`src/rtl/core_pkg.sv`:
```
// Shared core types: the word and register-specifier widths used by the ID and WB stages.
package core_pkg;

  localparam int DATA_W = 32;
  localparam int ADDR_W = 4;

  typedef logic [ADDR_W-1:0] reg_idx_t;
  typedef logic [DATA_W-1:0] word_t;

endpackage

```
`src/rtl/register_file.sv`:
```
// General-purpose register file: two combinational read ports with write-through
// bypass from WB, one synchronous write port, reset loads Ri = i.
module register_file #(
  parameter int DATA_W   = core_pkg::DATA_W,
  parameter int ADDR_W   = core_pkg::ADDR_W,
  parameter int NUM_REGS = 2**ADDR_W
) (
  input  logic              rst,
  input  logic              clk,
  input  logic [ADDR_W-1:0] src1,
  input  logic [ADDR_W-1:0] src2,
  output logic [DATA_W-1:0] reg1,
  output logic [DATA_W-1:0] reg2,
  input  logic              WB_EN,
  input  logic [ADDR_W-1:0] destWB,
  input  logic [DATA_W-1:0] valueWB
);

  import core_pkg::*;

  logic [DATA_W-1:0] regs [NUM_REGS];
  logic              byp_en;

  // Reset wins over a same-edge write, so the pending WB value is dropped.
  always_ff @(posedge clk) begin
    if (rst) begin
      for (int i = 0; i < NUM_REGS; i++) begin
        regs[i] <= DATA_W'(i);
      end
    end else if (WB_EN) begin
      regs[destWB] <= valueWB;
    end
  end

  function automatic logic [DATA_W-1:0] read_port(
    input logic [ADDR_W-1:0] src,
    input logic              bypass,
    input logic [ADDR_W-1:0] dst,
    input logic [DATA_W-1:0] wdata,
    input logic [DATA_W-1:0] stored
  );
    if (bypass && (src == dst)) begin
      return wdata;
    end
    return stored;
  endfunction

  // No bypass while in reset: readers see the array, not the discarded write.
  assign byp_en = WB_EN && !rst;

  assign reg1 = read_port(src1, byp_en, destWB, valueWB, regs[src1]);
  assign reg2 = read_port(src2, byp_en, destWB, valueWB, regs[src2]);

endmodule

```
`config.mk`:
```
export PLATFORM = asap7
export DESIGN_NAME = register_file
export DESIGN_NICKNAME = d
export VERILOG_FILES = /design/src/rtl/core_pkg.sv /design/src/rtl/register_file.sv
export SDC_FILE = /design/constraint.sdc
export NUM_CORES = 1
export LEC_CHECK = 0
export BUFFER_PORTS_ARGS = -buffer_cell BUFx2_ASAP7_75t_R
export CORE_AREA = 1 1 31.2 31.4
export CORNER = WC
export CTS_BUF_LIST = BUFx8_ASAP7_75t_R BUFx16f_ASAP7_75t_R
export DETAILED_ROUTE_END_ITERATION = 12
export DIE_AREA = 0 0 32.2 32.4
export HOLD_SLACK_MARGIN = 3.0
export PLACE_DENSITY = 0.75
export SYNTH_ARGS = -nofsm -noshare
export SYNTH_HDL_FRONTEND = slang
export SYNTH_SLANG_ARGS = --single-unit
```
`constraint.sdc`:
```
# times in ps, capacitances in fF
create_clock -name clk -period 635 [get_ports clk]
set_clock_uncertainty 20 [all_clocks]
set_input_delay 158.75 -clock clk [delete_from_list [all_inputs] [get_ports clk]]
set_output_delay 158.75 -clock clk [all_outputs]
set_load 2 [all_outputs]
```
==> impl_results.md, run 1 <==
* Status: finished with violations
* Failing checks: negative setup slack
* Worst-path clk slew at 29 ps
* Total CTS buffers at 29
* Initial drt markers at 1130
* Final period util at 114%
* Crit path max-delay family: simple AND/OR/NAND/NOR gates
* Total GRT Usage at 14.7%
* CP cell instances: BUFx6f > XOR2x2 > OR3x1 > OR3x2 > BUFx3 > AND4x1 > AO221x1 > BUFx2
* Distinct cells, synth at 25
* First-pass GRT wire length at 19000 um
* Routed Antenna Nets at 0
* ANT cells at 0
* Pre-antenna DRT Iters at 4
* Peak supply drop at 2.44 mV
* Worst path buffer plus inverter count at 3
* Comb power frac at 19.7%
* Avg Cell Area, Syn at 0.119 um^2
* CTS sink cnt at 512
* Worst setup margin at -89.7 ps
* CP max stage delay at 87 ps
* Core area at 911 um^2
* Slowest CP cell: OR3x2
* CP required at 456 ps
* Worst path arrival time at 546 ps
* Syn-to-layout area delta at 8.53%
* Vias/cell at 9.14
* Switching Share at 27.2%
* Register area share after synthesis at 33.0%
* Post-synth top area cell: DFFHQNx1
* Final setup vio count at 64
* Area fraction of the dominant cell type after synthesis at 33.0%
* CP Launch Type: primary input
* Worst setup EP type: output port
* # IOs at 111
* Top post-synthesis cells by area: DFFHQNx1 33%, OA211x2 12%, OA21x2 11%
* Leakage at 6980 nW
* Slew HR at 19.5%
* Unrepaired setup endpoints after global routing: true
* Internal at 0.00122 W
* Drt wl/cell at 3.23 um
* Post-Syn Area at 453 um^2
* Max frequency at 1.38 GHz
* Syn Inst Count at 3792
* Clock power frac at 33.5%
* Root buf cell: BUFx8
* Max clock buf depth at 3
* Drt drc at 0
* Seq pwr share at 46.8%
* Dpl ws at -113 ps
* Via Count at 37658
* Number of flip-flops in the largest register at 512
* Final net count at 3862
* Worst-skew pair later-pin latency at 147 ps
* Slew @ Worst Pin at 258 ps
* DP HPWL at 8660 um
* GPL Wtd Cong at 0.616
* Total power after layout at 0.00169 W
* Final hold vios at 0
* Minimum clock period at 725 ps
* Post-synthesis register bit count at 512
* Die ar. at 0.00104 mm^2
* Syn nets at 3839
* Synth Flop Type: DFFHQNx1
* H-tree depth at 1
* Max-cap violations at 0
* Share of cells above drive strength 1 at 37.0%
* WL final at 13300 um
* Worst hold path class: primary input to register
* Core Rows at 112
* CTS tree: built
* Largest fanout on the critical path at 5
* Biggest register: regs
* Post-synth ARST share at 0%
* PwrDens at 3440 mW/mm^2
* Die width at 32.2 um
* Total gr overflow at 0
* P_sw at 0.000459 W
* Vias in the first global route at 31383
* Die H at 32.4 um
* I/O Buffers at 110
* Critical Setup Path Class: primary input to output port
* Initial Util at 49.7%
* Biggest regs: regs x512
* Largest net degree at the start of global routing at 88
* Max Slew Vio Count at 0
* YS warnings at 1
logic make-up (layout without fill, tap and decap cells):
logic type	count (synthesis)	in the layout	synth area share, %
xor gates and xnor gates	8	8	0.283
AOI/OAI and AO/OA	1594	1594	38.1
DFF	512	512	33.0
and+or+nand+nor	951	955	18.7
buffers and inverters	727	768	9.94
layout make-up:
type	instances	area [um^2]
Clock buffer	37	10.8
Clock inverter	16	1.30
Fill cell	4588	420
Inverter	311	13.9
Multi-Input combinational cell	2557	259
Sequential cell	512	149
Tap cell	281	8.19
Timing Repair Buffer	404	48.5
layer usage:
metal  up-vias  wire (um)  track usage (%)
M5           8        555             3.72
M1       13391          -                -
M4         369       2120             2.87
M7           -         16            0.156
M2       20444       4190             34.4
M6           4          6           0.0118
M3        3442       6400             30.4
Yosys cell counts (all sizes together) (6+ instances only):
library cell and number:
BUF 416, DFFHQN 512, NAND2 464, AND2 18
AO221 63, OAI21 306, XOR2 6, OA211 449
AND4 67, AND3 100, OA21 476, AO21 286
OR3 224, AO32 14, INV 311, NOR2 65
what timing repair did:
action | CTS | global route
setup buffers | 10 | 6
gates resized for setup | 207 | 14
hold buffers | 0 | 0
endpoints found under the setup margin | 64 | 64
gates cloned | 15 | 0
pin swaps | 28 | 6
worst paths after layout:
| path | from | endpoint | slack [ps] | cells after the start |
|---|---|---|---|---|
| worst max-delay path | destWB[3] | reg2[24] | -90 | 8 |
| worst min-delay path | valueWB[16] | regs[6][16]$_SDFFCE_PN0P_ | 45 | 2 |
| worst max register to register | regs[2][3]$_SDFFCE_PN0P_ | regs[2][3]$_SDFFCE_PN0P_ | 399 | 3 |
| worst min register to register | regs[4][2]$_SDFFCE_PN1P_ | regs[4][2]$_SDFFCE_PN1P_ | 77 | 2 |
power by group through the flow:
stage | clock network, W | logic (W) | registers, W
2_1_floorplan | 0 | 0.000244 | 0.000815
3_3_place_gp | 0 | 0.000307 | 0.000816
3_5_place_dp | 0 | 0.000308 | 0.000816
4_1_cts | 0.000561 | 0.000328 | 0.000790
5_1_grt | 0.000584 | 0.000343 | 0.000790
6_report | 0.000566 | 0.000334 | 0.000790
per-stage QoR:
step                      cells  hold slack, ps  instance area, um^2  setup TNS, ps  util, %
after global placement     4034            75.7                  467         -13127     51.3
after global routing       4118            39.1                  491          -4658     53.9
final                      4118            44.9                  491          -4412     53.9
after detailed placement   4034            77.1                  467         -14131     51.3
after CTS                  4112            36.8                  490          -4116     53.8
after floorplan            3792            74.6                  458           -390        -
cells in the final DEF, fill, tap and decap left out, drive strengths merged, types with 4 or more instances in the layout:
| master | instances |
|---|---|
| DFFHQN | 512 |
| OA21 | 476 |
| NAND2 | 464 |
| OA211 | 449 |
| BUF | 441 |
| INV | 326 |
| OAI21 | 306 |
| AO21 | 286 |
| OR3 | 225 |
| AND3 | 100 |
| AND4 | 67 |
| NOR2 | 65 |
| AO221 | 63 |
| AND2 | 21 |
| AO32 | 14 |
| XOR2 | 6 |
| OR4 | 5 |
| NAND3 | 4 |
No activity file was read; power rests on OpenSTA's default activity.
==> run 2: changes to the inputs <==
--- a/config.mk
+++ b/config.mk
@@ -6,13 +6,14 @@
 export NUM_CORES = 1
 export LEC_CHECK = 0
 export BUFFER_PORTS_ARGS = -buffer_cell BUFx2_ASAP7_75t_R
-export CORE_AREA = 1 1 31.2 31.4
+export CORE_AREA = 1 1 28.1 35
 export CORNER = WC
 export CTS_BUF_LIST = BUFx8_ASAP7_75t_R BUFx16f_ASAP7_75t_R
 export DETAILED_ROUTE_END_ITERATION = 12
-export DIE_AREA = 0 0 32.2 32.4
+export DIE_AREA = 0 0 29.1 36
 export HOLD_SLACK_MARGIN = 3.0
 export PLACE_DENSITY = 0.75
 export SYNTH_ARGS = -nofsm -noshare
 export SYNTH_HDL_FRONTEND = slang
 export SYNTH_SLANG_ARGS = --single-unit
+export TNS_END_PERCENT = 30
==> run 2 against run 1 <==
Against the previous run:
- the run still ends with negative setup slack unresolved
- non-clock buffer count grew 2
- routed wire length shrank 0.20%
- via count shrank 0.16%
- sequential power is essentially flat
- design area shrank 0.31%
- clock power shrank 2%
- sequential share of layout area grew 0.093 points
- total power shrank 1.2%
- worst hold slack lost 4.1 ps
==> impl_results.md, run 2 (synthesis results as in run 1) <==
* FF+latch area at 149 um^2 (unchanged)
* Biggest register: regs
* Biggest regs: regs x512
* Total GRT Usage at 14.5% (-0.22 points)
* Drt drc at 0 (unchanged)
* Core area at 913 um^2 (+0.21%)
* Cell total after placement at 4086 (+1.3%)
* Worst setup margin at -86.4 ps (+3.21 ps)
* Largest net degree at the start of global routing at 71 (-19%)
* Vias/cell at 9.05 (-0.98%)
* Worst setup EP type: output port
* Slew HR at 18.0% (-1.5 points)
* Die ar. at 0.00105 mm^2 (+0.41%)
* Worst path arrival time at 543 ps (-3 ps)
* H-tree depth at 1 (unchanged)
* Slew @ Worst Pin at 262 ps (+4.65 ps)
* Core Rows at 125 (+12%)
* # IOs at 111 (unchanged)
* Share of cells above drive strength 1 at 37.1% (about the same)
* Worst-path clk slew at 30 ps (about the same)
* Number of flip-flops in the largest register at 512 (unchanged)
* PwrDens at 3410 mW/mm^2 (-0.89%)
* Die width at 29.1 um (-9.6%)
* Worst hold path class: primary input to register
* Unrepaired setup endpoints after global routing: true
* CTS tree: built
* Routed wl M4 at 1990 um (-6.0%)
* GPL Wtd Cong at 0.607 (-1.5%)
* Drt wl/cell at 3.20 um (-1.0%)
* Max frequency at 1.39 GHz (+0.44%)
* Peak supply drop at 4.42 mV (+81%)
* Total CTS buffers at 29 (unchanged)
* Final period util at 114% (-0.51 points)
* Pre-antenna DRT Iters at 4 (unchanged)
* CP required at 456 ps (about the same)
* Routed Antenna Nets at 0 (unchanged)
* Failing checks: negative setup slack
* RR Endpoint: regs[2][23]$_SDFFCE_PN0P_
* First-pass GRT wire length at 19000 um (-0.12%)
* I/O Buffers at 110 (unchanged)
* Hold EP: regs[8][3]$_SDFFCE_PN1P_
* Max Slew Vio Count at 0 (unchanged)
* Worst r2r path cells at 3 (unchanged)
* WL M2 at 3970 um (-5.2%)
* Hold path depth at 2 (unchanged)
* Via Count at 37596 (-0.16%)
* WL final at 13300 um (-0.20%)
* Max-cap violations at 0 (unchanged)
* CP Launch Type: primary input
* Reg2reg start: regs[2][23]$_SDFFCE_PN0P_
* DP HPWL at 8690 um (+0.35%)
* Leakage at 6930 nW (-0.70%)
* Worst-skew pair later-pin latency at 152 ps (+5 ps)
* Root buf cell: BUFx8
* Status: finished with violations
* Final hold vios at 0 (unchanged)
* Most frequent cells in the layout: 512 x DFFHQNx1, 476 x OA21x2, 461 x NAND2x1
* CTS sink cnt at 512 (unchanged)
* Setup TNS at -4675 ps (-263 ps)
* Final setup vio count at 64 (unchanged)
* Minimum clock period at 721 ps (-3.21 ps)
* Final net count at 3864 (+0.052%)
* DR WL M3 at 6740 um (+5.2%)
* Syn-to-layout area delta at 8.19%
* Critical Setup Path Class: primary input to output port
* Most common cell after layout, fill and taps aside: DFFHQNx1
* Total gr overflow at 0 (unchanged)
* Min-Delay Startpoint: valueWB[3]
* Area of the multi-input gates at 259 um^2 (about the same)
* Hold WS at 40.8 ps (-4.09 ps)
* Vias in the first global route at 31750 (+1.2%)
* R2R setup slack at 396 ps (-4 ps)
* Max clock buf depth at 3 (unchanged)
* Initial Util at 49.6% (-0.10 points)
* ANT cells at 0 (unchanged)
* Final cell count without fillers at 4152 (+0.83%)
* Largest fanout on the critical path at 8 (+3)
* Initial drt markers at 863 (-24%)
* Die H at 36 um (+11%)
* Layout fillers at 4781 (+4.2%)
run 2: worst max-delay path by stage:
stage,startpoint,end,cells after the start
floorplan,destWB[2],reg2[12],7
global placement,src2[3],reg2[30],8
detailed placement,src2[3],reg2[30],8
CTS,destWB[3],reg1[14],9
global route,destWB[1],reg1[23],8
finish,destWB[2],reg1[14],8
run 2: what timing repair did:
action,CTS,global route
setup buffers,3,0
setup endpoints to repair,64,64
pin swaps,19,12
hold buffers,0,0
gates cloned,10,0
resized for setup,149,23
run 2: critical path, stage by stage:
cell     delay [ps]
BUFx12f          21
BUFx4f           34
XOR2x2           48
OR3x2            90
BUFx6f           49
AND4x1           27
AO221x1          64
BUFx3            42
run 2: stage by stage:
step	instance area [um^2]	utilization [%]	setup WS [ps]	power [W]
2_1_floorplan	456	-	-14.0	0.00106
3_3_place_gp	471	51.5	-128	0.00112
3_5_place_dp	471	51.5	-131	0.00112
4_1_cts	489	53.6	-80.7	0.00166
5_1_grt	490	53.7	-87.8	0.00170
6_report	490	53.7	-86.4	0.00167
run 2: per-layer routing:
| metal | part of all wire (%) | GRT usage [%] | vias to the layer above |
|---|---|---|---|
| M7 | 0.0075 | 0.0158 | - |
| M6 | 0.0075 | 0 | 2 |
| M5 | 4.2 | 3.85 | 6 |
| M4 | 15 | 3.14 | 394 |
| M3 | 51 | 31.4 | 3315 |
| M2 | 30 | 31.7 | 20483 |
| M1 | - | - | 13396 |
run 2: report_power, final:
part	switching (W)	internal [W]	leakage [nW]	total, W
logic	0.000168	0.000153	5360	0.000326
registers	0.0000137	0.000775	1330	0.000790
clock network	0.000279	0.000274	240	0.000554
total	0.000461	0.00120	6930	0.00167
run 2: cell type report:
type	instances	share of cell area, %
clock buffer	34	2.05
clock inverter	19	0.384
inverter	311	2.82
multi-input combinational	2557	52.9
sequential	512	30.5
tap	313	1.86
timing repair buffer	406	9.47
==> run 3: changes to the inputs <==
--- a/config.mk
+++ b/config.mk
@@ -12,7 +12,7 @@
 export DETAILED_ROUTE_END_ITERATION = 12
 export DIE_AREA = 0 0 29.1 36
 export HOLD_SLACK_MARGIN = 3.0
-export PLACE_DENSITY = 0.75
+export PLACE_DENSITY = 0.79
 export SYNTH_ARGS = -nofsm -noshare
 export SYNTH_HDL_FRONTEND = slang
 export SYNTH_SLANG_ARGS = --single-unit
==> constraint.sdc (replaced) <==
# times in ps, capacitances in fF
create_clock -name clk -period 635 [get_ports clk]
set_clock_uncertainty 20 [all_clocks]
set_input_delay 158.75 -clock clk [delete_from_list [all_inputs] [get_ports clk]]
set_output_delay 158.75 -clock clk [all_outputs]
set_load 10 [all_outputs]
==> run 3 against run 2 <==
Against the previous run:
- the flow still finishes with violations (negative setup slack)
- setup slack worse by 21 ps
- fmax down 2.8%
- total power up 1.6%
- first-iteration DRC count up 46%
- worst hold slack better by 0.12 ps
- via count up 0.91%
- design area up 2.3%
- register-to-register slack about the same
- sequential share of layout area down 0.67 points
==> impl_results.md, run 3 (synthesis results as in run 1) <==
* CP required at 456 ps (about the same)
* Cell total after placement at 4119 (+0.81%)
* Most frequent cells in the layout: 512 x DFFHQNx1, 476 x OA21x2, 461 x NAND2x1
* Largest fanout on the critical path at 6 (-2)
* RR Endpoint: regs[2][3]$_SDFFCE_PN0P_
* Die H at 36 um (unchanged)
* Max-cap violations at 0 (unchanged)
* Hold WS at 41.0 ps (+0.118 ps)
* Unrepaired setup endpoints after global routing: true
* WL final at 13300 um (+0.25%)
* CP max stage delay at 69 ps (-21 ps)
* CP Launch Type: primary input
* Max frequency at 1.35 GHz (-2.8%)
* PwrDens at 3380 mW/mm^2 (-0.67%)
* H-tree depth at 1 (unchanged)
* I/O Buffers at 110 (unchanged)
* Slew @ Worst Pin at 286 ps (+23.9 ps)
* Peak supply drop at 4.19 mV (-5.2%)
* Initial drt markers at 1258 (+46%)
* GPL Wtd Cong at 0.604 (-0.48%)
* Leakage at 7250 nW (+4.7%)
* Vias in the first global route at 32416 (+2.1%)
* Worst-path clk slew at 27 ps (-2 ps)
* DP HPWL at 8680 um (about the same)
* Total gr overflow at 0 (unchanged)
* Worst path buffer plus inverter count at 4 (unchanged)
* Worst setup EP type: output port
* Root buf cell: BUFx8
* First-pass GRT wire length at 19000 um (-0.16%)
* Slowest CP cell: OR3x2
* Routed Antenna Nets at 0 (unchanged)
* Hold path depth at 2 (unchanged)
* Drt drc at 0 (unchanged)
* CTS sink cnt at 512 (unchanged)
* Worst-skew pair later-pin latency at 145 ps (-7 ps)
* Final period util at 117% (+3.3 points)
* Die ar. at 0.00105 mm^2 (unchanged)
* Crit path max-delay family: simple AND/OR/NAND/NOR gates
* Share of cells above drive strength 1 at 39.4% (+2.3 points)
* Vias/cell at 9.05 (about the same)
* Critical Setup Path Class: primary input to output port
* CP startpoint: src2[2]
* Core area at 913 um^2 (unchanged)
* Number of flip-flops in the largest register at 512 (unchanged)
* Status: finished with violations
* Total CTS buffers at 27 (-6.9%)
* R2R setup slack at 396 ps (about the same)
* Via Count at 37939 (+0.91%)
* Final cell count without fillers at 4192 (+0.96%)
* Final net count at 3907 (+1.1%)
* Max Slew Vio Count at 0 (unchanged)
* CTS tree: built
* Final hold vios at 0 (unchanged)
* Reg2reg start: regs[2][3]$_SDFFCE_PN0P_
* ANT cells at 0 (unchanged)
* Worst hold path class: primary input to register
* Setup TNS at -5689 ps (-1013 ps)
* Hold EP: regs[12][8]$_SDFFCE_PN0P_
* Max clock buf depth at 3 (unchanged)
* Largest net degree at the start of global routing at 80 (+13%)
* Biggest regs: regs x512
* # IOs at 111 (unchanged)
* Final setup vio count at 64 (unchanged)
* CTS Hold Bufs at 0 (unchanged)
* Min-Delay Startpoint: valueWB[8]
* Most common cell after layout, fill and taps aside: DFFHQNx1
* Final core utilization at 54.9% (+1.2 points)
* Worst setup margin at -108 ps (-21.1 ps)
* Worst path arrival time at 564 ps (+21 ps)
* Total GRT Usage at 14.4% (-0.11 points)
* Initial Util at 49.6% (unchanged)
* Total power after layout at 0.00170 W (+1.6%)
* Drt wl/cell at 3.17 um (-0.71%)
* Slew HR at 10.5% (-7.5 points)
* Pre-antenna DRT Iters at 4 (unchanged)
* Core Rows at 125 (unchanged)
* Worst r2r path cells at 3 (unchanged)
* Minimum clock period at 743 ps (+21.1 ps)
* CP cell instances: BUFx12f > XOR2x2 > OR3x1 > OR3x2 > BUFx6f > BUFx12f > AND4x1 > AO221x2 > BUFx6f
* Syn-to-layout area delta at 10.6%
* Biggest register: regs
* Failing checks: negative setup slack
* Die width at 29.1 um (unchanged)
run 3: cell type report:
type	count	area, um^2
Clock buffer	31	9.21
Clock inverter	17	1.05
Fill cell	4563	412
Inverter	311	13.9
Multi-Input combinational cell	2558	261
Sequential cell	512	149
Tap cell	313	9.13
Timing Repair Buffer	450	57.8
run 3: stage by stage:
stage,area (um^2),worst slack (ps)
after floorplan,458,-43.7
after CTS,495,-98.2
after global placement,476,-139
final,501,-108
after detailed placement,476,-141
after global routing,501,-106
run 3: timing repair:
action                                  in CTS  in global routing
endpoints found under the setup margin      64                 64
gates resized for setup                    233                112
gates cloned                                 9                  8
pin swaps                                   27                 23
setup buffers                                4                  4
run 3: worst register-to-register path: cells and delay by family (launching register included):
kind	cells	stage delay, ps
AO/OA/AOI/OAI	2	85
buffers and inverters	1	32
flip-flops	1	86
run 3: per-layer routing:
layer  up-vias  wire [um]  GRT usage [%]
M1       13479          -              -
M2       20567       3920           31.5
M3        3506       6850           31.6
M4         387       2060           2.74
M5           0        481           3.61
M6           0          0              0
M7           -          0              0
run 3: how the worst max path moves through the flow:
stage	to	slack, ps	depth (start not counted)
floorplan	reg2[12]	-44	7
detailed placement	reg2[7]	-141	9
CTS	reg1[14]	-98	8
finish	reg2[21]	-108	9
global route	reg2[21]	-106	9
global placement	reg2[7]	-139	9
run 3: power by group:
part	switching (W)	total [W]	leakage (nW)	internal (W)
Combinational	0.000210	0.000390	5710	0.000175
Clock	0.000268	0.000517	214	0.000248
Sequential	0.0000137	0.000790	1330	0.000775
